The PDK used here is IHP SG13G2 with a modified .lib file: the timing, capacitance and power values were changed, while the .lef, .gds and wire RC files are unchanged. All results below are for the modified .lib, and differ from what the original PDK gives.

<file path="src/rtl/req_arbiter8.sv">
`default_nettype none
// ============================================================================
// Module   : req_arbiter8
// Purpose  : Eight-way request arbiter sharing one downstream resource.
//            Picks at most one requester per arbitration (fixed priority or
//            round-robin), then holds a registered one-hot grant until the
//            grantee completes, withdraws, is disabled, or hits the hold limit.
// Ports    : clk          rising-edge clock
//            rst_n        asynchronous active-low reset
//            en_n_i       active-low enable; 1 forces release, blocks grants
//            req_n_i[7:0] active-low requests
//            rr_mode_i    1 = round-robin, 0 = fixed priority (index 0 first)
//            done_i       grantee completion strobe
//            gnt_o[7:0]   registered one-hot grant
//            gnt_id_o     registered grantee index (0 when idle)
//            gnt_valid_o  registered grant-held flag
//            timeout_o    registered one-cycle hold-limit revoke pulse
//            gs_n_o       combinational group select (0 = enabled request)
// Revision : 1.0 - initial release
// ============================================================================
module req_arbiter8 #(
    parameter int HOLD_MAX = 15
) (
    input  logic       clk,
    input  logic       rst_n,
    input  logic       en_n_i,
    input  logic [7:0] req_n_i,
    input  logic       rr_mode_i,
    input  logic       done_i,
    output logic [7:0] gnt_o,
    output logic [2:0] gnt_id_o,
    output logic       gnt_valid_o,
    output logic       timeout_o,
    output logic       gs_n_o
);

    localparam int              c_CW    = $clog2(HOLD_MAX + 1);
    localparam logic [c_CW-1:0] c_LIMIT = c_CW'(HOLD_MAX - 1);

    typedef enum logic [0:0] {
        S_IDLE  = 1'b0,
        S_GRANT = 1'b1
    } state_t;

    state_t          state_q;
    logic [7:0]      gnt_q;
    logic [2:0]      gnt_id_q;
    logic            gnt_valid_q;
    logic            timeout_q;
    logic [2:0]      ptr_q;
    logic [c_CW-1:0] cnt_q;

    logic [7:0] w_req;
    logic       w_any;
    logic [2:0] w_fix_id;
    logic       w_fix_found;
    logic [2:0] w_rr_id;
    logic       w_rr_found;
    logic [2:0] w_win;
    logic       w_grantee_gone;
    logic       w_release;

    assign w_req  = ~req_n_i;
    assign w_any  = |w_req;
    assign gs_n_o = ~(~en_n_i & w_any);

    // Fixed priority: lowest asserted index.
    always_comb begin
        w_fix_id    = 3'd0;
        w_fix_found = 1'b0;
        for (int i = 0; i < 8; i++) begin
            if (!w_fix_found && w_req[i]) begin
                w_fix_id    = 3'(i);
                w_fix_found = 1'b1;
            end
        end
    end

    // Round-robin: search ptr+1 .. ptr+8; the 3-bit sum wraps modulo 8,
    // and k=8 revisits the previous winner last.
    always_comb begin
        w_rr_id    = 3'd0;
        w_rr_found = 1'b0;
        for (int k = 1; k <= 8; k++) begin
            if (!w_rr_found && w_req[ptr_q + 3'(k)]) begin
                w_rr_id    = ptr_q + 3'(k);
                w_rr_found = 1'b1;
            end
        end
    end

    assign w_win          = rr_mode_i ? w_rr_id : w_fix_id;
    assign w_grantee_gone = req_n_i[gnt_id_q];
    assign w_release      = en_n_i | done_i | w_grantee_gone | (cnt_q == c_LIMIT);

    always_ff @(posedge clk or negedge rst_n) begin
        if (!rst_n) begin
            state_q     <= S_IDLE;
            gnt_q       <= 8'h00;
            gnt_id_q    <= 3'd0;
            gnt_valid_q <= 1'b0;
            timeout_q   <= 1'b0;
            ptr_q       <= 3'd7;
            cnt_q       <= '0;
        end else begin
            timeout_q <= 1'b0;
            case (state_q)
                S_IDLE: begin
                    if (!en_n_i && w_any) begin
                        state_q     <= S_GRANT;
                        gnt_q       <= 8'(1) << w_win;
                        gnt_id_q    <= w_win;
                        gnt_valid_q <= 1'b1;
                        cnt_q       <= '0;
                        ptr_q       <= w_win;
                    end
                end
                S_GRANT: begin
                    if (w_release) begin
                        state_q     <= S_IDLE;
                        gnt_q       <= 8'h00;
                        gnt_id_q    <= 3'd0;
                        gnt_valid_q <= 1'b0;
                        cnt_q       <= '0;
                        // Only a pure hold-limit revoke is flagged.
                        timeout_q   <= ~en_n_i & ~done_i & ~w_grantee_gone;
                    end else begin
                        cnt_q <= cnt_q + c_CW'(1);
                    end
                end
            endcase
        end
    end

    assign gnt_o       = gnt_q;
    assign gnt_id_o    = gnt_id_q;
    assign gnt_valid_o = gnt_valid_q;
    assign timeout_o   = timeout_q;

endmodule
`default_nettype wire

</file>
<file path="config.mk">
export PLATFORM = ihp-sg13g2
export DESIGN_NAME = req_arbiter8
export DESIGN_NICKNAME = d
export VERILOG_FILES = /design/src/rtl/req_arbiter8.sv
export SDC_FILE = /design/constraint.sdc
export NUM_CORES = 1
export LEC_CHECK = 0
export ABC_AREA = 1
export BUFFER_PORTS_ARGS = -buffer_cell sg13g2_buf_4
export CAP_MARGIN = 5
export CORE_MARGIN = 24
export CORE_UTILIZATION = 40
export DETAILED_ROUTE_END_ITERATION = 16
export LIB_FILES = /design/modified/sg13g2_stdcell_typ_1p20V_25C.lib
export PLACE_DENSITY_LB_ADDON = 0.25
export SETUP_SLACK_MARGIN = 0.3
export SKIP_LAST_GASP = 1
export SYNTH_ARGS = -nofsm -noshare
export SYNTH_HDL_FRONTEND = slang
export SYNTH_SLANG_ARGS = --single-unit
</file>
<file path="constraint.sdc">
create_clock -name clk -period 5.3 [get_ports clk]
set_input_delay 1.06 -clock clk [delete_from_list [all_inputs] [get_ports clk]]
set_output_delay 1.06 -clock clk [all_outputs]
set_load 0.01 [all_outputs]
</file>
<file path="ihp-sg13g2_excerpts/config.mk">
# Excerpt of ihp-sg13g2/config.mk
# A value set with ?= is a default, which the design's own settings replace.
export DONT_USE_CELLS += \
sg13g2_lgcp_1 \
sg13g2_sighold \
sg13g2_slgcp_1 \
sg13g2_dfrbp_2
export CORE_MARGIN ?= 17.5
export PLACE_DENSITY ?= 0.65
export MIN_ROUTING_LAYER    ?= Metal2
export MAX_ROUTING_LAYER    ?= Metal5
</file>
<file path="ihp-sg13g2_excerpts/tech.lef">
# Excerpt of ihp-sg13g2/lef/sg13g2_tech.lef
LAYER Metal1
  TYPE ROUTING ;
  DIRECTION HORIZONTAL ;
  PITCH 0.42 ;
  WIDTH 0.16 ;
END Metal1
LAYER Metal2
  TYPE ROUTING ;
  DIRECTION VERTICAL ;
  PITCH 0.48 ;
  WIDTH 0.20 ;
END Metal2
LAYER Metal3
  TYPE ROUTING ;
  DIRECTION HORIZONTAL ;
  PITCH 0.42 ;
  WIDTH 0.20 ;
END Metal3
LAYER Metal4
  TYPE ROUTING ;
  DIRECTION VERTICAL ;
  PITCH 0.48 ;
  WIDTH 0.20 ;
END Metal4
LAYER Metal5
  TYPE ROUTING ;
  DIRECTION HORIZONTAL ;
  PITCH 0.42 ;
  WIDTH 0.20 ;
END Metal5
# Excerpt of ihp-sg13g2/lef/sg13g2_stdcell.lef
SITE CoreSite
  CLASS CORE ;
  SIZE 0.48 BY 3.78 ;
END CoreSite
</file>
<file path="ihp-sg13g2_excerpts/setRC.tcl">
# Excerpt of ihp-sg13g2/setRC.tcl
# Resistance in kohm and capacitance in pF, per um of wire. Final timing uses extracted values instead.
set_layer_rc -layer Metal2 -resistance 2.53519E-03 -capacitance 1.69121E-04
set_layer_rc -layer Metal3 -resistance 1.54329E-03 -capacitance 1.82832E-04
set_layer_rc -layer Metal4 -resistance 6.31424E-04 -capacitance 1.66454E-04
set_layer_rc -layer Metal5 -resistance 6.84051E-04 -capacitance 8.57431E-05
set_wire_rc -signal -resistance 2.07259E-03 -capacitance 1.73072E-04
set_wire_rc -clock -resistance 2.48603E-03 -capacitance 1.44812E-04
</file>
<file path="ihp-sg13g2_excerpts/modified/cells.lib">
/* modified .lib: these are not the original PDK's values */
/* An excerpt, not the whole library; the values are the modified ones that the flow read. It holds,
   for a selection of cell families, the type with the most total area after synthesis of run 1. It
   also covers part of the worst setup path after layout of run 1. Some of that path's arcs have
   their delay table, with only the index points near the path's slews and loads. Further tables are
   examples, with their first few index points only. Other cells, attributes and tables are omitted.
   */
/* /design/modified/sg13g2_stdcell_typ_1p20V_25C.lib (modified) */
library (sg13g2_stdcell_typ_1p20V_25C) {
  delay_model : table_lookup;
  capacitive_load_unit (1,pf);
  leakage_power_unit : "1pW";
  time_unit : "1ns";
  voltage_unit : "1V";
  nom_voltage : 1.2;
  power_lut_template (POWER_7x7ds1) {
    variable_1 : input_transition_time;
    variable_2 : total_output_net_capacitance;
  }
  lu_table_template (TIMING_DELAY_7x7ds1) {
    variable_1 : input_net_transition;
    variable_2 : total_output_net_capacitance;
  }
  power_lut_template (passive_POWER_7x1ds1) {
    variable_1 : input_transition_time;
  }
  cell (sg13g2_a21oi_1) {
    area : 9.072;
    cell_leakage_power : 85.8578;
    pin (Y) {
      direction : "output";
      function : "!((A1*A2)+B1)";
      max_capacitance : 0.3;
      timing () {
        related_pin : "A1";
        timing_sense : negative_unate;
        timing_type : combinational;
        cell_rise (TIMING_DELAY_7x7ds1) {
          index_1 ("0.0186, 0.0966");
          index_2 ("0.001, 0.0234");
          values ( \
            "0.064267, 0.244823", \
            "0.0995275, 0.289292" \
          );
        }
      }
    }
    pin (A1) {
      direction : "input";
      capacitance : 0.00256183;
      rise_capacitance : 0.00253803;
      fall_capacitance : 0.00258563;
    }
    pin (A2) {
      direction : "input";
      capacitance : 0.00259207;
      rise_capacitance : 0.00263145;
      fall_capacitance : 0.00255269;
    }
    pin (B1) {
      direction : "input";
      capacitance : 0.00244655;
      rise_capacitance : 0.00250648;
      fall_capacitance : 0.00238662;
    }
  }
  cell (sg13g2_and3_1) {
    area : 12.7008;
    cell_leakage_power : 159.862;
    pin (X) {
      direction : "output";
      function : "(A*B*C)";
      max_capacitance : 0.3;
      timing () {
        related_pin : "A";
        timing_sense : positive_unate;
        timing_type : combinational;
        cell_rise (TIMING_DELAY_7x7ds1) {
          index_1 ("0.0186, 0.0966, 0.174");
          index_2 ("0.001, 0.0234");
          values ( \
            "0.123164, 0.226746", \
            "0.166729, 0.271011", \
            "0.198443, 0.304828" \
          );
        }
      }
    }
    pin (A) {
      direction : "input";
      capacitance : 0.00192715;
      rise_capacitance : 0.00192174;
      fall_capacitance : 0.00193255;
    }
    pin (B) {
      direction : "input";
      capacitance : 0.00191095;
      rise_capacitance : 0.00194296;
      fall_capacitance : 0.00187894;
    }
    pin (C) {
      direction : "input";
      capacitance : 0.00191708;
      rise_capacitance : 0.00195822;
      fall_capacitance : 0.00187595;
    }
  }
  cell (sg13g2_buf_4) {
    area : 14.5152;
    cell_leakage_power : 232.774;
    pin (X) {
      direction : "output";
      function : "A";
      max_capacitance : 1.2;
      timing () {
        related_pin : "A";
        timing_sense : positive_unate;
        timing_type : combinational;
        cell_rise (TIMING_DELAY_7x7ds1) {
          index_1 ("0.0186, 0.0966, 0.174");
          index_2 ("0.001, 0.0936, 0.156");
          values ( \
            "0.0581074, 0.120107, 0.156205", \
            "0.0923008, 0.15527, 0.191181", \
            "0.116497, 0.181494, 0.217266" \
          );
        }
      }
    }
    pin (A) {
      direction : "input";
      capacitance : 0.00433152;
      rise_capacitance : 0.00451526;
      fall_capacitance : 0.00414778;
    }
  }
  cell (sg13g2_dfrbpq_1) {
    area : 48.9888;
    cell_leakage_power : 382.887;
    pin (Q) {
      direction : "output";
      function : "IQ";
      max_capacitance : 0.3;
      timing () {
        related_pin : "CLK";
        timing_sense : non_unate;
        timing_type : rising_edge;
        cell_rise (TIMING_DELAY_7x7ds1) {
          index_1 ("0.0186, 0.0966, 0.174");
          index_2 ("0.001, 0.0234");
          values ( \
            "0.186011, 0.263652", \
            "0.230721, 0.309045", \
            "0.261267, 0.339448" \
          );
        }
      }
    }
    pin (CLK) {
      direction : "input";
      capacitance : 0.00271429;
      rise_capacitance : 0.00290996;
      fall_capacitance : 0.002486;
      internal_power () {
        rise_power (passive_POWER_7x1ds1) {
          index_1 ("0.0186, 0.0966, 0.174");
          values ( \
            "0.0079537, 0.00767556, 0.00769457" \
          );
        }
      }
    }
    pin (D) {
      direction : "input";
      capacitance : 0.00139123;
      rise_capacitance : 0.00138134;
      fall_capacitance : 0.00140113;
    }
    pin (RESET_B) {
      direction : "input";
      capacitance : 0.00498493;
      rise_capacitance : 0.00499466;
      fall_capacitance : 0.00497681;
    }
    ff (IQ,IQN) {
      clear : "RESET_B'";
      clocked_on : "CLK";
      next_state : "D";
    }
  }
  cell (sg13g2_inv_1) {
    area : 5.4432;
    cell_leakage_power : 69.9336;
    pin (Y) {
      direction : "output";
      function : "!(A)";
      max_capacitance : 0.3;
      timing () {
        related_pin : "A";
        timing_sense : negative_unate;
        timing_type : combinational;
        cell_rise (TIMING_DELAY_7x7ds1) {
          index_1 ("0.0186, 0.0966, 0.174");
          index_2 ("0.001, 0.0234, 0.039");
          values ( \
            "0.0287906, 0.118856, 0.179392", \
            "0.0557668, 0.178331, 0.241279", \
            "0.069243, 0.225442, 0.295732" \
          );
        }
      }
    }
    pin (A) {
      direction : "input";
      capacitance : 0.0025807;
      rise_capacitance : 0.00262728;
      fall_capacitance : 0.00253414;
    }
  }
  cell (sg13g2_mux2_1) {
    area : 18.144;
    cell_leakage_power : 199.535;
    pin (X) {
      direction : "output";
      function : "(!S*A0)+(S*A1)";
      max_capacitance : 0.3;
      timing () {
        related_pin : "A0";
        timing_sense : positive_unate;
        timing_type : combinational;
        cell_rise (TIMING_DELAY_7x7ds1) {
          index_1 ("0.0186, 0.0966");
          index_2 ("0.001, 0.0234");
          values ( \
            "0.0583219, 0.110455", \
            "0.0845385, 0.136917" \
          );
        }
      }
    }
    pin (A0) {
      direction : "input";
      capacitance : 0.00286397;
      rise_capacitance : 0.0029077;
      fall_capacitance : 0.00282022;
    }
    pin (A1) {
      direction : "input";
      capacitance : 0.00297115;
      rise_capacitance : 0.00301471;
      fall_capacitance : 0.00292759;
    }
    pin (S) {
      direction : "input";
      capacitance : 0.00520182;
      rise_capacitance : 0.00524949;
      fall_capacitance : 0.00515415;
    }
  }
  cell (sg13g2_nand2_1) {
    area : 7.2576;
    cell_leakage_power : 90.9951;
    pin (Y) {
      direction : "output";
      function : "!(A*B)";
      max_capacitance : 0.3;
      timing () {
        related_pin : "B";
        timing_sense : negative_unate;
        timing_type : combinational;
        cell_fall (TIMING_DELAY_7x7ds1) {
          index_1 ("0.0186, 0.0966, 0.174");
          index_2 ("0.001, 0.0234");
          values ( \
            "0.0445273, 0.162782", \
            "0.0758119, 0.209626", \
            "0.0939434, 0.249376" \
          );
        }
      }
      internal_power () {
        related_pin : "B";
        rise_power (POWER_7x7ds1) {
          index_1 ("0.0186, 0.0966");
          index_2 ("0.001, 0.0234, 0.039");
          values ( \
            "0.00161125, 0.00173311, 0.00171273", \
            "0.00148524, 0.00162067, 0.00162496" \
          );
        }
      }
    }
    pin (A) {
      direction : "input";
      capacitance : 0.00323224;
      rise_capacitance : 0.00327896;
      fall_capacitance : 0.00318553;
    }
    pin (B) {
      direction : "input";
      capacitance : 0.00333549;
      rise_capacitance : 0.00346755;
      fall_capacitance : 0.00320342;
    }
  }
  cell (sg13g2_nand4_1) {
    area : 10.8864;
    pin (Y) {
      direction : "output";
      function : "!(A*B*C*D)";
      max_capacitance : 0.3;
      timing () {
        related_pin : "A";
        timing_sense : negative_unate;
        timing_type : combinational;
        cell_fall (TIMING_DELAY_7x7ds1) {
          index_1 ("0.0186, 0.0966, 0.174, 0.3294");
          index_2 ("0.001, 0.0234");
          values ( \
            "0.0725706, 0.299987", \
            "0.10577, 0.342266", \
            "0.129163, 0.384486", \
            "0.162643, 0.460786" \
          );
        }
      }
    }
    pin (A) {
      direction : "input";
      capacitance : 0.00321555;
      rise_capacitance : 0.00325077;
      fall_capacitance : 0.00318033;
    }
    pin (B) {
      direction : "input";
      capacitance : 0.00337158;
      rise_capacitance : 0.00347982;
      fall_capacitance : 0.00326333;
    }
    pin (C) {
      direction : "input";
      capacitance : 0.00339256;
      rise_capacitance : 0.00351503;
      fall_capacitance : 0.00327009;
    }
    pin (D) {
      direction : "input";
      capacitance : 0.00335926;
      rise_capacitance : 0.00349582;
      fall_capacitance : 0.00322271;
    }
  }
  cell (sg13g2_nor2_1) {
    area : 7.2576;
    cell_leakage_power : 67.168;
    pin (Y) {
      direction : "output";
      function : "!(A+B)";
      max_capacitance : 0.3;
      timing () {
        related_pin : "A";
        timing_sense : negative_unate;
        timing_type : combinational;
        cell_rise (TIMING_DELAY_7x7ds1) {
          index_1 ("0.0186, 0.0966");
          index_2 ("0.001, 0.0234");
          values ( \
            "0.0503375, 0.2075", \
            "0.0787327, 0.244848" \
          );
        }
      }
    }
    pin (A) {
      direction : "input";
      capacitance : 0.00331434;
      rise_capacitance : 0.00328328;
      fall_capacitance : 0.00334541;
    }
    pin (B) {
      direction : "input";
      capacitance : 0.00318178;
      rise_capacitance : 0.00326212;
      fall_capacitance : 0.00310142;
    }
  }
  cell (sg13g2_o21ai_1) {
    area : 9.072;
    cell_leakage_power : 117.775;
    pin (Y) {
      direction : "output";
      function : "!((A1+A2)*B1)";
      max_capacitance : 0.3;
      timing () {
        related_pin : "A2";
        timing_sense : negative_unate;
        timing_type : combinational;
        cell_rise (TIMING_DELAY_7x7ds1) {
          index_1 ("0.174, 0.3294, 0.6408");
          index_2 ("0.001, 0.0234");
          values ( \
            "0.0824919, 0.217964", \
            "0.105128, 0.267134", \
            "0.138536, 0.345638" \
          );
        }
      }
      internal_power () {
        related_pin : "B1";
        rise_power (POWER_7x7ds1) {
          index_1 ("0.0186, 0.0966");
          index_2 ("0.001, 0.0234, 0.039");
          values ( \
            "0.00139817, 0.00182217, 0.00181587", \
            "0.00127155, 0.00162731, 0.00165948" \
          );
        }
      }
    }
    pin (A1) {
      direction : "input";
      capacitance : 0.00323669;
      rise_capacitance : 0.00332561;
      fall_capacitance : 0.00314776;
    }
    pin (A2) {
      direction : "input";
      capacitance : 0.00320698;
      rise_capacitance : 0.00338644;
      fall_capacitance : 0.00302751;
    }
    pin (B1) {
      direction : "input";
      capacitance : 0.00308124;
      rise_capacitance : 0.00316764;
      fall_capacitance : 0.00299485;
    }
  }
  cell (sg13g2_or2_1) {
    area : 9.072;
    cell_leakage_power : 87.3202;
    pin (X) {
      direction : "output";
      function : "(A+B)";
      max_capacitance : 0.3;
      timing () {
        related_pin : "A";
        timing_sense : positive_unate;
        timing_type : combinational;
        cell_rise (TIMING_DELAY_7x7ds1) {
          index_1 ("0.0186, 0.0966");
          index_2 ("0.001, 0.0234, 0.039");
          values ( \
            "0.0434024, 0.0942026, 0.127646", \
            "0.0720184, 0.123222, 0.156706" \
          );
        }
      }
    }
    pin (A) {
      direction : "input";
      capacitance : 0.00259219;
      rise_capacitance : 0.00258227;
      fall_capacitance : 0.0026021;
    }
    pin (B) {
      direction : "input";
      capacitance : 0.00241198;
      rise_capacitance : 0.00246641;
      fall_capacitance : 0.00235753;
    }
  }
  cell (sg13g2_xnor2_1) {
    area : 14.5152;
    cell_leakage_power : 186.976;
    pin (Y) {
      direction : "output";
      function : "!(A^B)";
      max_capacitance : 0.3;
      timing () {
        related_pin : "A";
        timing_sense : non_unate;
        timing_type : combinational;
        cell_rise (TIMING_DELAY_7x7ds1) {
          index_1 ("0.0186, 0.0966, 0.174");
          index_2 ("0.001, 0.0234");
          values ( \
            "0.0533082, 0.182687", \
            "0.080299, 0.214211", \
            "0.0970663, 0.24144" \
          );
        }
      }
    }
    pin (A) {
      direction : "input";
      capacitance : 0.00618397;
      rise_capacitance : 0.00622048;
      fall_capacitance : 0.00614746;
    }
    pin (B) {
      direction : "input";
      capacitance : 0.00559714;
      rise_capacitance : 0.00562057;
      fall_capacitance : 0.00557371;
    }
  }
}
</file>
(results with the modified .lib)
Use of the excerpt's cells after synthesis of run 1.
Instances and area: dfrbpq_1 (count 21, area 1028.8 um2); o21ai_1 (count 56, area 508.0 um2); nand2_1 (count 42, area 304.8 um2); inv_1 (count 37, area 201.4 um2); nor2_1 (count 26, area 188.7 um2); a21oi_1 (count 7, area 63.5 um2); xnor2_1 (count 4, area 58.1 um2); or2_1 (count 6, area 54.4 um2); mux2_1 (count 2, area 36.3 um2); buf_4 (count 2, area 29.0 um2); and3_1 (count 2, area 25.4 um2); nand4_1 (count 2, area 21.8 um2); other types (15) (count 34, area 366.5 um2); total (count 241, area 2886.7 um2).

Cell delays on the worst setup path of the routed design of run 1. With extracted wires. A load is pins plus wire; the timer also models wire resistance, so a delay can differ from the table's value at that load.

Kind: in2out. Arrival at the input port: 1.0600 ns.

Arc by arc: buf_4 (timing arc A->X, transitions rise->rise, wire delay to the input 0.0001 ns, input slew 0.0001 ns, output load 0.0220 pF, cell delay 0.0639 ns, arrival at the output 1.1239 ns); nand2_1 (timing arc B->Y, transitions rise->fall, wire delay to the input 0.0004 ns, input slew 0.0304 ns, output load 0.0075 pF, cell delay 0.0843 ns, arrival at the output 1.2086 ns); nor2_1 (timing arc A->Y, transitions fall->rise, wire delay to the input 0.0001 ns, input slew 0.0690 ns, output load 0.0137 pF, cell delay 0.1607 ns, arrival at the output 1.3694 ns); nand4_1 (timing arc A->Y, transitions rise->fall, wire delay to the input 0.0001 ns, input slew 0.1579 ns, output load 0.0091 pF, cell delay 0.2148 ns, arrival at the output 1.5843 ns); o21ai_1 (timing arc A2->Y, transitions fall->rise, wire delay to the input 0.0000 ns, input slew 0.1926 ns, output load 0.0187 pF, cell delay 0.1946 ns, arrival at the output 1.7790 ns); buf_4 (timing arc A->X, transitions rise->rise, wire delay to the input 0.0002 ns, input slew 0.1738 ns, output load 0.0142 pF, cell delay 0.1257 ns, arrival at the output 1.9049 ns).

Data arrival time: 1.9052 ns. Required time: 4.2400 ns. Path slack: 2.3348 ns.

(results with the modified .lib)
==> flow_metrics.tcl, run 1 <==
set metrics [dict create \
    dp_hpwl_um 4800 \
    io_pins 27 \
    worst_clock_skew_ns 0.00202 \
    worst-path-buf-inv 2 \
    setup_repair_after_global_routing_missed_its_margin "false" \
    final_hold_viol_count 0 \
    hold_ws_ns 0.345 \
    tritoncts_clock_tree "done" \
    post_route_cells_drive_above_1_share_pct 15.1 \
    fp.dieArea_mm2 0.0177 \
    internal_power_uw 392 \
    postCtsSetupRepairBufs 0 \
    cap_viol_max_count 0 \
    comb_power_share_pct 59.9 \
    critPathKind "primary input to output port" \
    nNetsFinal 291 \
    cts_num_sinks 21 \
    power.static_leakage_uw 0.183 \
    antenna_found_initial 0 \
    layout.cells.most_common "sg13g2_o21ai_1" \
    crit-reg2reg-capture "gnt_o[6]" \
    min_path_type "flop to flop" \
    clock_path_buffers 2 \
    timing.critical_path.slowest_cell_delay_ns 0.21 \
    initial_core_util_pct 43.0 \
    grt_start_max_net_pins 9 \
    first_pass_grt_wire_length_um 9310 \
    fanout_violations 0 \
    buffer_ports.inserted 26 \
    crit_slowest_cell "sg13g2_nand4_1" \
    critical_path_peak_fanout 5 \
    crit_path_start_kind "primary input" \
    ctsResizeCount 0 \
    routed-via-count 1624 \
    power_uw 763 \
    fillCellCount 413 \
    timing.critical_path.to_type "output port" \
    critPathLaunch "req_n_i[1]" \
    die_height_um 133 \
    cts_made_buffers 5 \
    drt-total-wl_um 5760 \
    regToRegStartpoint "ptr_q[0]" \
    final_cell_mix "sg13g2_o21ai_1, sg13g2_nand2_1, sg13g2_inv_1" \
    post_synthesis_sequential_area_ratio_pct 35.6 \
    rows 21 \
    worstPathCellList "buf_4 > nand2_1 > nor2_1 > nand4_1 > o21ai_1 > buf_4" \
    cp_data_required_time_ns 4.24 \
    die_width_um 133 \
    syn-instance-count 241 \
    ir_drop_mv 1.37 \
    switching_share_pct 48.7 \
    vias_per_cell 5.82 \
    cts_hold_buf 0 \
    detail_route.wl_per_cell_um 20.7 \
    power_per_cell_area_mw_per_mm2 227 \
    reg2reg_depth 18 \
    worstHoldStart "gnt_o[2]" \
    taps 0 \
    grt_pass1_vias 1642 \
    synthesized_netlist_net_count 254 \
    syn_area_mm2 0.00289 \
    core_region_area_mm2 0.00671 \
    worst_reg_to_reg_setup_slack_ns 3.09 \
    post-route-util_pct 50.1 \
    maxSlewViolCount 0 \
    tightestPinTransition_ns 0.263 \
    fmaxAchievable_mhz 337 \
    outcome "completed" \
    clock-root-buffer "sg13g2_buf_4" \
    critical-path-top-delay-family "simple AND/OR/NAND/NOR gates" \
    total_congestion_overflow 0 \
    cts_max_level 2 \
    cp_data_arrival_time_ns 1.91 \
    synth.distinct_cells 27 \
    power_frac_seq_pct 29.1 \
    yosys_warnings 1 \
    holdPathEnd "gnt_o[2]" \
    postSynthRegisterBits 21 \
    final_worst_path_period_share_pct 55.9 \
    p_clk_share_pct 11.0 \
    clkLatencyLatePin_ns 0.16 \
    place_congestion 0.513 \
    diodes 0 \
    timing.final.setup_violations 0 \
    final.min_clock_period_ns 2.97 \
    grt_util_all_layers_pct 4.56 \
    growth_of_design_area_from_synthesis_to_finish_pct 16.5 \
    antenna_left 0 \
    hold_depth 2 \
    drt_pass_1_iters 4 \
    net-switching-power_uw 372 \
    clock_slew_at_reported_path_ffs_ns 0.04 \
    post_synth.cell_area_avg_um2 12.0 \
    setup-tns-final_ns 0 \
    path_common_cell "sg13g2_buf_4" \
    drt_iter0_markers 93 \
    max_slew_margin_pct 89.5 \
    drc 0 \
]
[per-layer routing]
layer   up-vias  global-route usage [%]  wire (µm)  part of all wire [%]
Metal3       14                    7.77       2730                    47
Metal5        -                       0          0                     0
Metal4        0                       0         58                   1.0
Metal2      730                    10.8       2970                    52
Metal1      880                       -          -                     -
[worst max-delay path by stage]
stage	endpoint	slack (ns)	cells past startpoint
6_report	gs_n_o	2.33	6
5_1_grt	gs_n_o	2.21	6
4_1_cts	gs_n_o	2.34	6
3_5_place_dp	gs_n_o	2.34	6
3_3_place_gp	gs_n_o	2.37	6
2_1_floorplan	gs_n_o	2.64	4
[final cells by class]
type | count | area (µm²) | area share, %
clock buffers | 8 | 99.8 | 2.97
inverters | 40 | 223 | 6.64
multi-input cells | 176 | 1570 | 46.8
flip-flops and latches | 21 | 1030 | 30.6
repair buffers | 34 | 435 | 13.0
[stage by stage]
step	cells	area, µm²	worst slack, ns
floorplan	241	2890	2.64
global placement	271	3260	2.37
detailed placement	271	3260	2.34
CTS	279	3360	2.34
global route	279	3360	2.21
finish	279	3360	2.33
[cells by family (layout without fill, tap and decap cells)]
logic type	count (synthesis)	after routing	share of synthesized area, %
multiplexers	3	3	1.95
buffers and inverters	44	82	9.81
flip-flops	21	21	35.6
XOR/XNOR	4	4	2.01
AND/OR/NAND/NOR	101	101	28.6
AO/OA/AOI/OAI	68	68	22.0
[tightest hold or removal path, delay by kind of cell, from the launching register on]
kind	cells	cell delay (ns)
AO/OA/AOI/OAI	1	0.03
flip-flops	1	0.22
AND/OR/NAND/NOR	1	0.06
[power by group through the flow]
stage               Sequential [µW]  Combinational [µW]  Clock (µW)
finish                          223                 457        83.9
global route                    227                 519        93.1
CTS                             223                 456        85.6
detailed placement              224                 453           0
global placement                225                 446           0
floorplan                       225                 326           0
[registers in the layout, indices dropped and copies added (netlist names)]
signal       flops
gnt_id_o         3
ptr_q            3
gnt_valid_o      1
cnt_q            4
gnt_o            8
state_q          1
timeout_o        1
[Yosys cell counts]
cell             instances  area (µm²)
sg13g2_a21o_1            3        38.1
sg13g2_a21oi_1           7        63.5
sg13g2_a221oi_1          1        14.5
sg13g2_a22oi_1           1        10.8
sg13g2_and3_1            2        25.4
sg13g2_buf_1             1        7.26
sg13g2_buf_4             2        29.0
sg13g2_buf_8             1        23.6
sg13g2_dfrbpq_1         21        1030
sg13g2_inv_1            37         201
sg13g2_inv_2             3        21.8
sg13g2_mux2_1            2        36.3
sg13g2_mux2_2            1        20.0
sg13g2_nand2_1          42         305
sg13g2_nand2_2           3        32.7
sg13g2_nand2b_1          2        18.1
sg13g2_nand3_1           5        45.4
sg13g2_nand3b_1          2        25.4
sg13g2_nand4_1           2        21.8
sg13g2_nor2_1           26         189
sg13g2_nor2_2            1        10.9
sg13g2_nor2b_1           2        18.1
sg13g2_nor3_1            6        54.4
sg13g2_o21ai_1          56         508
sg13g2_or2_1             6        54.4
sg13g2_or3_1             2        25.4
sg13g2_xnor2_1           4        58.1
Power figures use the tool's default switching activity.
==> run 2, diff against run 1 <==
==> constraint.sdc (replaced) <==
create_clock -name clk -period 2.5 [get_ports clk]
set_input_delay 0.5 -clock clk [delete_from_list [all_inputs] [get_ports clk]]
set_output_delay 0.5 -clock clk [all_outputs]
set_load 0.01 [all_outputs]
(results with the modified .lib)
==> run 2 against run 1 <==
  * Utilization is 1.5 points higher
  * Via count is 0.62% higher
  * Global-route usage is 0.085 points higher
  * Register-to-register slack worse by 2.6 ns
  * Critical path type is now flop to flop
  * Critical endpoint is now gnt_o[4]
  * Largest cell class unchanged
==> flow_metrics.tcl, run 2 (synthesis results as in run 1) <==
set metrics [dict create \
    outcome "completed" \
    drt_iter0_markers 117 \
    clkLatencyLatePin_ns 0.16 \
    taps 0 \
    ir_drop_mv 3.04 \
    vias_per_cell 5.71 \
    diodes 0 \
    layout.cells.most_common "sg13g2_o21ai_1" \
    min_path_type "flop to flop" \
    critical_path_peak_fanout 7 \
    cp_data_required_time_ns 2.51 \
    antenna_left 0 \
    fanout_violations 0 \
    multi_input_area_mm2 0.00160 \
    tritoncts_clock_tree "done" \
    initial_core_util_pct 43.0 \
    power.static_leakage_uw 0.178 \
    power_per_cell_area_mw_per_mm2 490 \
    io_pins 27 \
    growth_of_design_area_from_synthesis_to_finish_pct 19.9 \
    fp.dieArea_mm2 0.0177 \
    critPathKind "flop to flop" \
    final_cell_mix "sg13g2_o21ai_1, sg13g2_nand2_1, sg13g2_inv_1" \
    area_taken_by_flip_flops_and_latches_mm2 0.00103 \
    detail_route.wl_per_cell_um 20.4 \
    die_width_um 133 \
    final.setup.worst_slack_ns 0.512 \
    grt_pass1_vias 1610 \
    final_hold_viol_count 0 \
    worst_clock_skew_ns 0.00302 \
    nNetsFinal 298 \
    final.min_clock_period_ns 1.99 \
    max_reg_flops 8 \
    first_pass_grt_wire_length_um 9460 \
    place_congestion 0.507 \
    setup-tns-final_ns 0 \
    clock-root-buffer "sg13g2_buf_4" \
    cts_made_buffers 5 \
    clock_slew_at_reported_path_ffs_ns 0.04 \
    crit_path_start_kind "flop" \
    clock_path_buffers 2 \
    tightestPinTransition_ns 0.299 \
    buffer_ports.inserted 26 \
    cts_num_sinks 21 \
    cap_viol_max_count 0 \
    total_congestion_overflow 0 \
    fmaxAchievable_mhz 503 \
    grt_start_max_net_pins 9 \
    drc 0 \
    drt-total-wl_um 5850 \
    cts_max_level 2 \
    rows 21 \
    timing.final.setup_violations 0 \
    max_slew_margin_pct 88.1 \
    cts_hold_buf 0 \
    timing.critical_path.to_type "flop" \
    dp_hpwl_um 4650 \
    grt_util_all_layers_pct 4.65 \
    setup_repair_after_global_routing_missed_its_margin "false" \
    final_worst_path_period_share_pct 79.5 \
    antenna_found_initial 0 \
    fillCellCount 408 \
    post_route_cells_drive_above_1_share_pct 20.3 \
    detailedPlace.worstSlack_ns 0.352 \
    maxSlewViolCount 0 \
    cp_data_arrival_time_ns 2.00 \
    die_height_um 133 \
    core_region_area_mm2 0.00671 \
    drt_pass_1_iters 4 \
    routed-via-count 1634 \
]
## run 2: cell count changes in the layout (fill, tap and decap cells not counted), moves of 2 or more
cell and delta:
sg13g2_buf_1 +3, sg13g2_buf_2 +4, sg13g2_inv_1 -4, sg13g2_inv_2 +3, sg13g2_nand2_1 -2, sg13g2_nand2_2 +2, sg13g2_nor2_1 -3, sg13g2_nor2_2 +3
## run 2: worst max-delay path: stages, from the launching register on
cell and delay, ns:
sg13g2_dfrbpq_2 0.28, sg13g2_buf_2 0.11, sg13g2_inv_4 0.07, sg13g2_nor2_1 0.11
sg13g2_nor2_1 0.07, sg13g2_o21ai_1 0.15, sg13g2_nor2_2 0.08, sg13g2_o21ai_1 0.15
sg13g2_or3_1 0.13, sg13g2_or3_1 0.08, sg13g2_o21ai_1 0.06, sg13g2_o21ai_1 0.08
sg13g2_nand2_1 0.11, sg13g2_o21ai_1 0.13, sg13g2_buf_1 0.10, sg13g2_nand2_2 0.07
sg13g2_o21ai_1 0.07
## run 2: through the flow
stage                     util [%]  instances  hold WS (ns)  total power (µW)  cell area [µm²]
after floorplan                  -        241         0.322              1170             2890
after global placement        48.6        271         0.335              1420             3260
after detailed placement      48.6        271         0.332              1430             3260
after CTS                     50.1        279         0.348              1620             3360
after global routing          51.6        286         0.366              1870             3460
final                         51.6        286         0.345              1700             3460
## run 2: worst paths after layout
| check | cells after the start | from | endpoint | slack (ns) |
|---|---|---|---|---|
| max | 16 | ptr_q[0] | gnt_o[4] | 0.51 |
| min | 2 | gnt_o[7] | gnt_o[7] | 0.34 |
| max reg2reg | 16 | ptr_q[0] | gnt_o[4] | 0.51 |
| min reg2reg | 2 | gnt_o[7] | gnt_o[7] | 0.34 |
| max in group asynchronous | 3 | rst_n | gnt_o[2] | 1.51 |
| min in group asynchronous | 1 | rst_n | cnt_q[2] | 0.55 |
## run 2: report_power, final
group	internal [µW]	switching (µW)	total, µW
Combinational	354	686	1040
Clock	99.5	79.6	179
Sequential	421	56.7	477
Total	874	822	1700
## run 2: cell type report
cell class                 count  area share [%]
clock buffer                   8            2.88
inverter                      40            6.76
multi-input combinational    176            46.3
sequential                    21            29.8
timing repair buffer          41            14.3
## run 2: layer usage
| metal | routed length [µm] | global-route usage (%) |
|---|---|---|
| Metal2 | 2930 | 10.9 |
| Metal3 | 2860 | 7.97 |
| Metal4 | 55 | 0 |
| Metal5 | 0 | 0 |
## run 2: what timing repair did
action,CTS,global route
setup buffers,0,7
setup endpoints to repair,0,16
gates resized for setup,0,16
==> run 3, diff against run 2 <==
--- a/config.mk
+++ b/config.mk
@@ -5,7 +5,7 @@
 export SDC_FILE = /design/constraint.sdc
 export NUM_CORES = 1
 export LEC_CHECK = 0
-export ABC_AREA = 1
+export ABC_AREA = 0
 export BUFFER_PORTS_ARGS = -buffer_cell sg13g2_buf_4
 export CAP_MARGIN = 5
 export CORE_MARGIN = 24
==> constraint.sdc (replaced) <==
create_clock -name clk -period 1.8 [get_ports clk]
set_input_delay 0.36 -clock clk [delete_from_list [all_inputs] [get_ports clk]]
set_output_delay 0.36 -clock clk [all_outputs]
set_load 0.01 [all_outputs]
(results with the modified .lib)
==> run 3 against run 2 <==
  * The flow now finishes with violations (setup timing)
  * Clock power rose by 42%
  * Global-route usage rose by 1.6 points
  * Clock-buffer cell count did not move
  * Sequential power rose by 34%
  * Cell area rose by 44%
  * Sequential cell count did not move
  * Maximum frequency fell by 3.7%
  * Via count rose by 46%
  * Cell count rose by 38%
  * Sequential share of layout area fell by 9.0 points
  * Critical path type unchanged
==> flow_metrics.tcl, run 3 <==
set metrics [dict create \
    outcome "complete, but fails checks" \
    violations "setup timing" \
    grt_pass1_vias 2444 \
    worstHoldStart "cnt_q[3]" \
    io_pins 27 \
    synth.largest_area_cell "sg13g2_dfrbpq_1" \
    internal_power_uw 1670 \
    post_synthesis_sequential_area_ratio_pct 28.4 \
    drt_iter0_markers 171 \
    post-route-util_pct 57.8 \
    hold_ws_ns 0.327 \
    die_width_um 143 \
    routed-via-count 2381 \
    diodes 0 \
    cts_made_buffers 5 \
    core_region_area_mm2 0.00862 \
    cap_viol_max_count 0 \
    net-switching-power_uw 1160 \
    final_hold_viol_count 0 \
    reg2reg_depth 13 \
    detailedPlace.worstSlack_ns -0.327 \
    path_common_cell "sg13g2_a221oi_1" \
    clock-root-buffer "sg13g2_buf_4" \
    critPathLaunch "ptr_q[1]" \
    post_synth.cell_area_avg_um2 13.6 \
    post_place_cells 363 \
    yosys_most_used_dff "sg13g2_dfrbpq_1" \
    initial_core_util_pct 42.0 \
    grt_util_all_layers_pct 6.27 \
    fp.dieArea_mm2 0.0205 \
    dr_wl_metal4_um 428 \
    post-synth-top-count-cell "sg13g2_o21ai_1" \
    final.min_clock_period_ns 2.06 \
    syn_area_mm2 0.00362 \
    syn-instance-count 266 \
    detail_route.wl_per_cell_um 22.8 \
    drt-total-wl_um 9030 \
    max_slew_margin_pct 88.2 \
    layout.cells.most_common "sg13g2_buf_1" \
    placed_area_mm2 0.00459 \
    place_congestion 0.508 \
    power.static_leakage_uw 0.206 \
    multi_input_area_mm2 0.00242 \
    clock_slew_at_reported_path_ffs_ns 0.04 \
    rows 24 \
    drc 0 \
    switching_share_pct 40.9 \
    vias_per_cell 6.01 \
    first_pass_grt_wire_length_um 14900 \
    yosys_warnings 1 \
    final_cell_mix "sg13g2_buf_1, sg13g2_buf_4, sg13g2_o21ai_1" \
    antenna_found_initial 0 \
    tritoncts_clock_tree "done" \
    min_path_type "flop to flop" \
    critical_path_peak_fanout 6 \
    regToRegStartpoint "ptr_q[1]" \
    max_reg_flops 8 \
    fillCellCount 509 \
    cp_data_required_time_ns 1.80 \
    die_height_um 143 \
    buffer_ports.inserted 26 \
    finish.instance_area_mm2 0.00498 \
    hold_depth 1 \
    p_clk_share_pct 9.0 \
    growth_of_design_area_from_synthesis_to_finish_pct 37.5 \
    netlist_top_cells_area "sg13g2_dfrbpq_1, sg13g2_o21ai_1, sg13g2_mux4_1" \
    drt-metal2-wl_um 4560 \
    post_route_cells_drive_above_1_share_pct 22.7 \
    worst_reg_to_reg_setup_slack_ns -0.26 \
    comb_power_share_pct 68.5 \
    final_worst_path_period_share_pct 115 \
    power_frac_seq_pct 22.6 \
    cts_num_sinks 21 \
    fin_cells 396 \
    crit-reg2reg-capture "gnt_o[6]" \
    final.setup.worst_slack_ns -0.264 \
    clkLatencyLatePin_ns 0.16 \
    tightestPinTransition_ns 0.295 \
    postSynthRegisterBits 21 \
    dp_hpwl_um 7060 \
    worstPathCellList "buf_8 > buf_8 > mux2_2 > a22oi_1 > a221oi_1 > buf_2 > or3_1 > a221oi_1 > a221oi_1 > buf_1 > nand2_2 > nand2b_1 > o21ai_1" \
    critPathKind "flop to flop" \
    wl_metal3_um 4040 \
    worstSetupEndpoint "gnt_o[6]" \
    synth_largest_type_area_fraction_pct 28.4 \
    cts_max_level 2 \
    fanout_violations 0 \
    timing.final.setup_violations 14 \
    cts_hold_buf 0 \
    crit_path_start_kind "flop" \
    area_taken_by_flip_flops_and_latches_mm2 0.00103 \
    taps 0 \
    ir_drop_mv 8.31 \
    timing.critical_path.slowest_cell_delay_ns 0.34 \
    synth.distinct_cells 33 \
    nNetsFinal 408 \
    maxSlewViolCount 0 \
    grt_start_max_net_pins 9 \
    timing.critical_path.to_type "flop" \
    clock_path_buffers 2 \
    setup_repair_after_global_routing_missed_its_margin "true" \
    power_per_cell_area_mw_per_mm2 569 \
    synth.top_cells.by_count "sg13g2_o21ai_1, sg13g2_nand2_1, sg13g2_dfrbpq_1" \
    antenna_left 0 \
    cp_data_arrival_time_ns 2.06 \
    drt_pass_1_iters 4 \
    fmaxAchievable_mhz 484 \
    synthesized_netlist_net_count 279 \
    crit_slowest_cell "sg13g2_a221oi_1" \
    worst_clock_skew_ns 0.00516 \
    total_congestion_overflow 0 \
]
-- run 3: cell types whose count changed in the layout (fill, tap and decap cells not counted), moves of 8 or more --
cell             delta
sg13g2_buf_1       +74
sg13g2_o21ai_1     -26
sg13g2_inv_1       -24
sg13g2_buf_2       +17
sg13g2_nand2_1     -16
sg13g2_nand2b_1    +15
sg13g2_and2_1      +12
sg13g2_nor2_1      -10
sg13g2_a22oi_1      +8
-- run 3: worst max-delay path: cells and delay by family (launching register included) --
| kind | cells | cell delay (ns) |
|---|---|---|
| compound gates | 5 | 0.91 |
| buf+inv | 4 | 0.36 |
| simple gates | 3 | 0.32 |
| flops | 1 | 0.22 |
| mux | 1 | 0.11 |
-- run 3: cells by family after synthesis --
logic type,share of synthesized area [%]
simple gates,32.5
flops,28.4
compound gates,19.3
mux,12.0
buf+inv,6.96
xor+xnor,0.802
-- run 3: worst min path at each step --
stage / endpoint / slack (ns)
2_1_floorplan: cnt_q[3] / 0.30
3_3_place_gp: cnt_q[3] / 0.31
3_5_place_dp: cnt_q[3] / 0.32
4_1_cts: cnt_q[3] / 0.33
5_1_grt: cnt_q[3] / 0.35
6_report: cnt_q[3] / 0.33
-- run 3: layer usage --
layer,global-route usage (%),vias to the layer above,share of wire (%)
Metal2,15.5,1073,51
Metal1,-,1236,-
Metal4,0,0,4.7
Metal3,10.2,72,45
Metal5,0,-,0
-- run 3: repair_timing --
item | CTS | global route
pin swaps | 29 | 9
setup buffers | 20 | 5
endpoints found under the setup margin | 20 | 20
gates cloned | 0 | 0
gates resized for setup | 20 | 10
-- run 3: power groups by stage --
stage                     combinational, µW  sequential [µW]  clock [µW]
after CTS                              1850              639         256
final                                  1940              640         254
after detailed placement               1730              641           0
after global routing                   2140              651         279
after floorplan                        1000              634           0
after global placement                 1720              640           0
-- run 3: through the flow --
stage | total power [µW] | TNS, ns
3_3_place_gp | 2360 | -3.14
2_1_floorplan | 1630 | -1.15
3_5_place_dp | 2370 | -3.61
4_1_cts | 2740 | -1.92
5_1_grt | 3070 | -4.72
6_report | 2830 | -2.67
-- run 3: final cells by class --
type                       count  area share (%)
multi-input combinational    215            48.6
inverter                      11            1.28
sequential                    21            20.8
clock buffer                   8            2.00
timing repair buffer         141            27.3
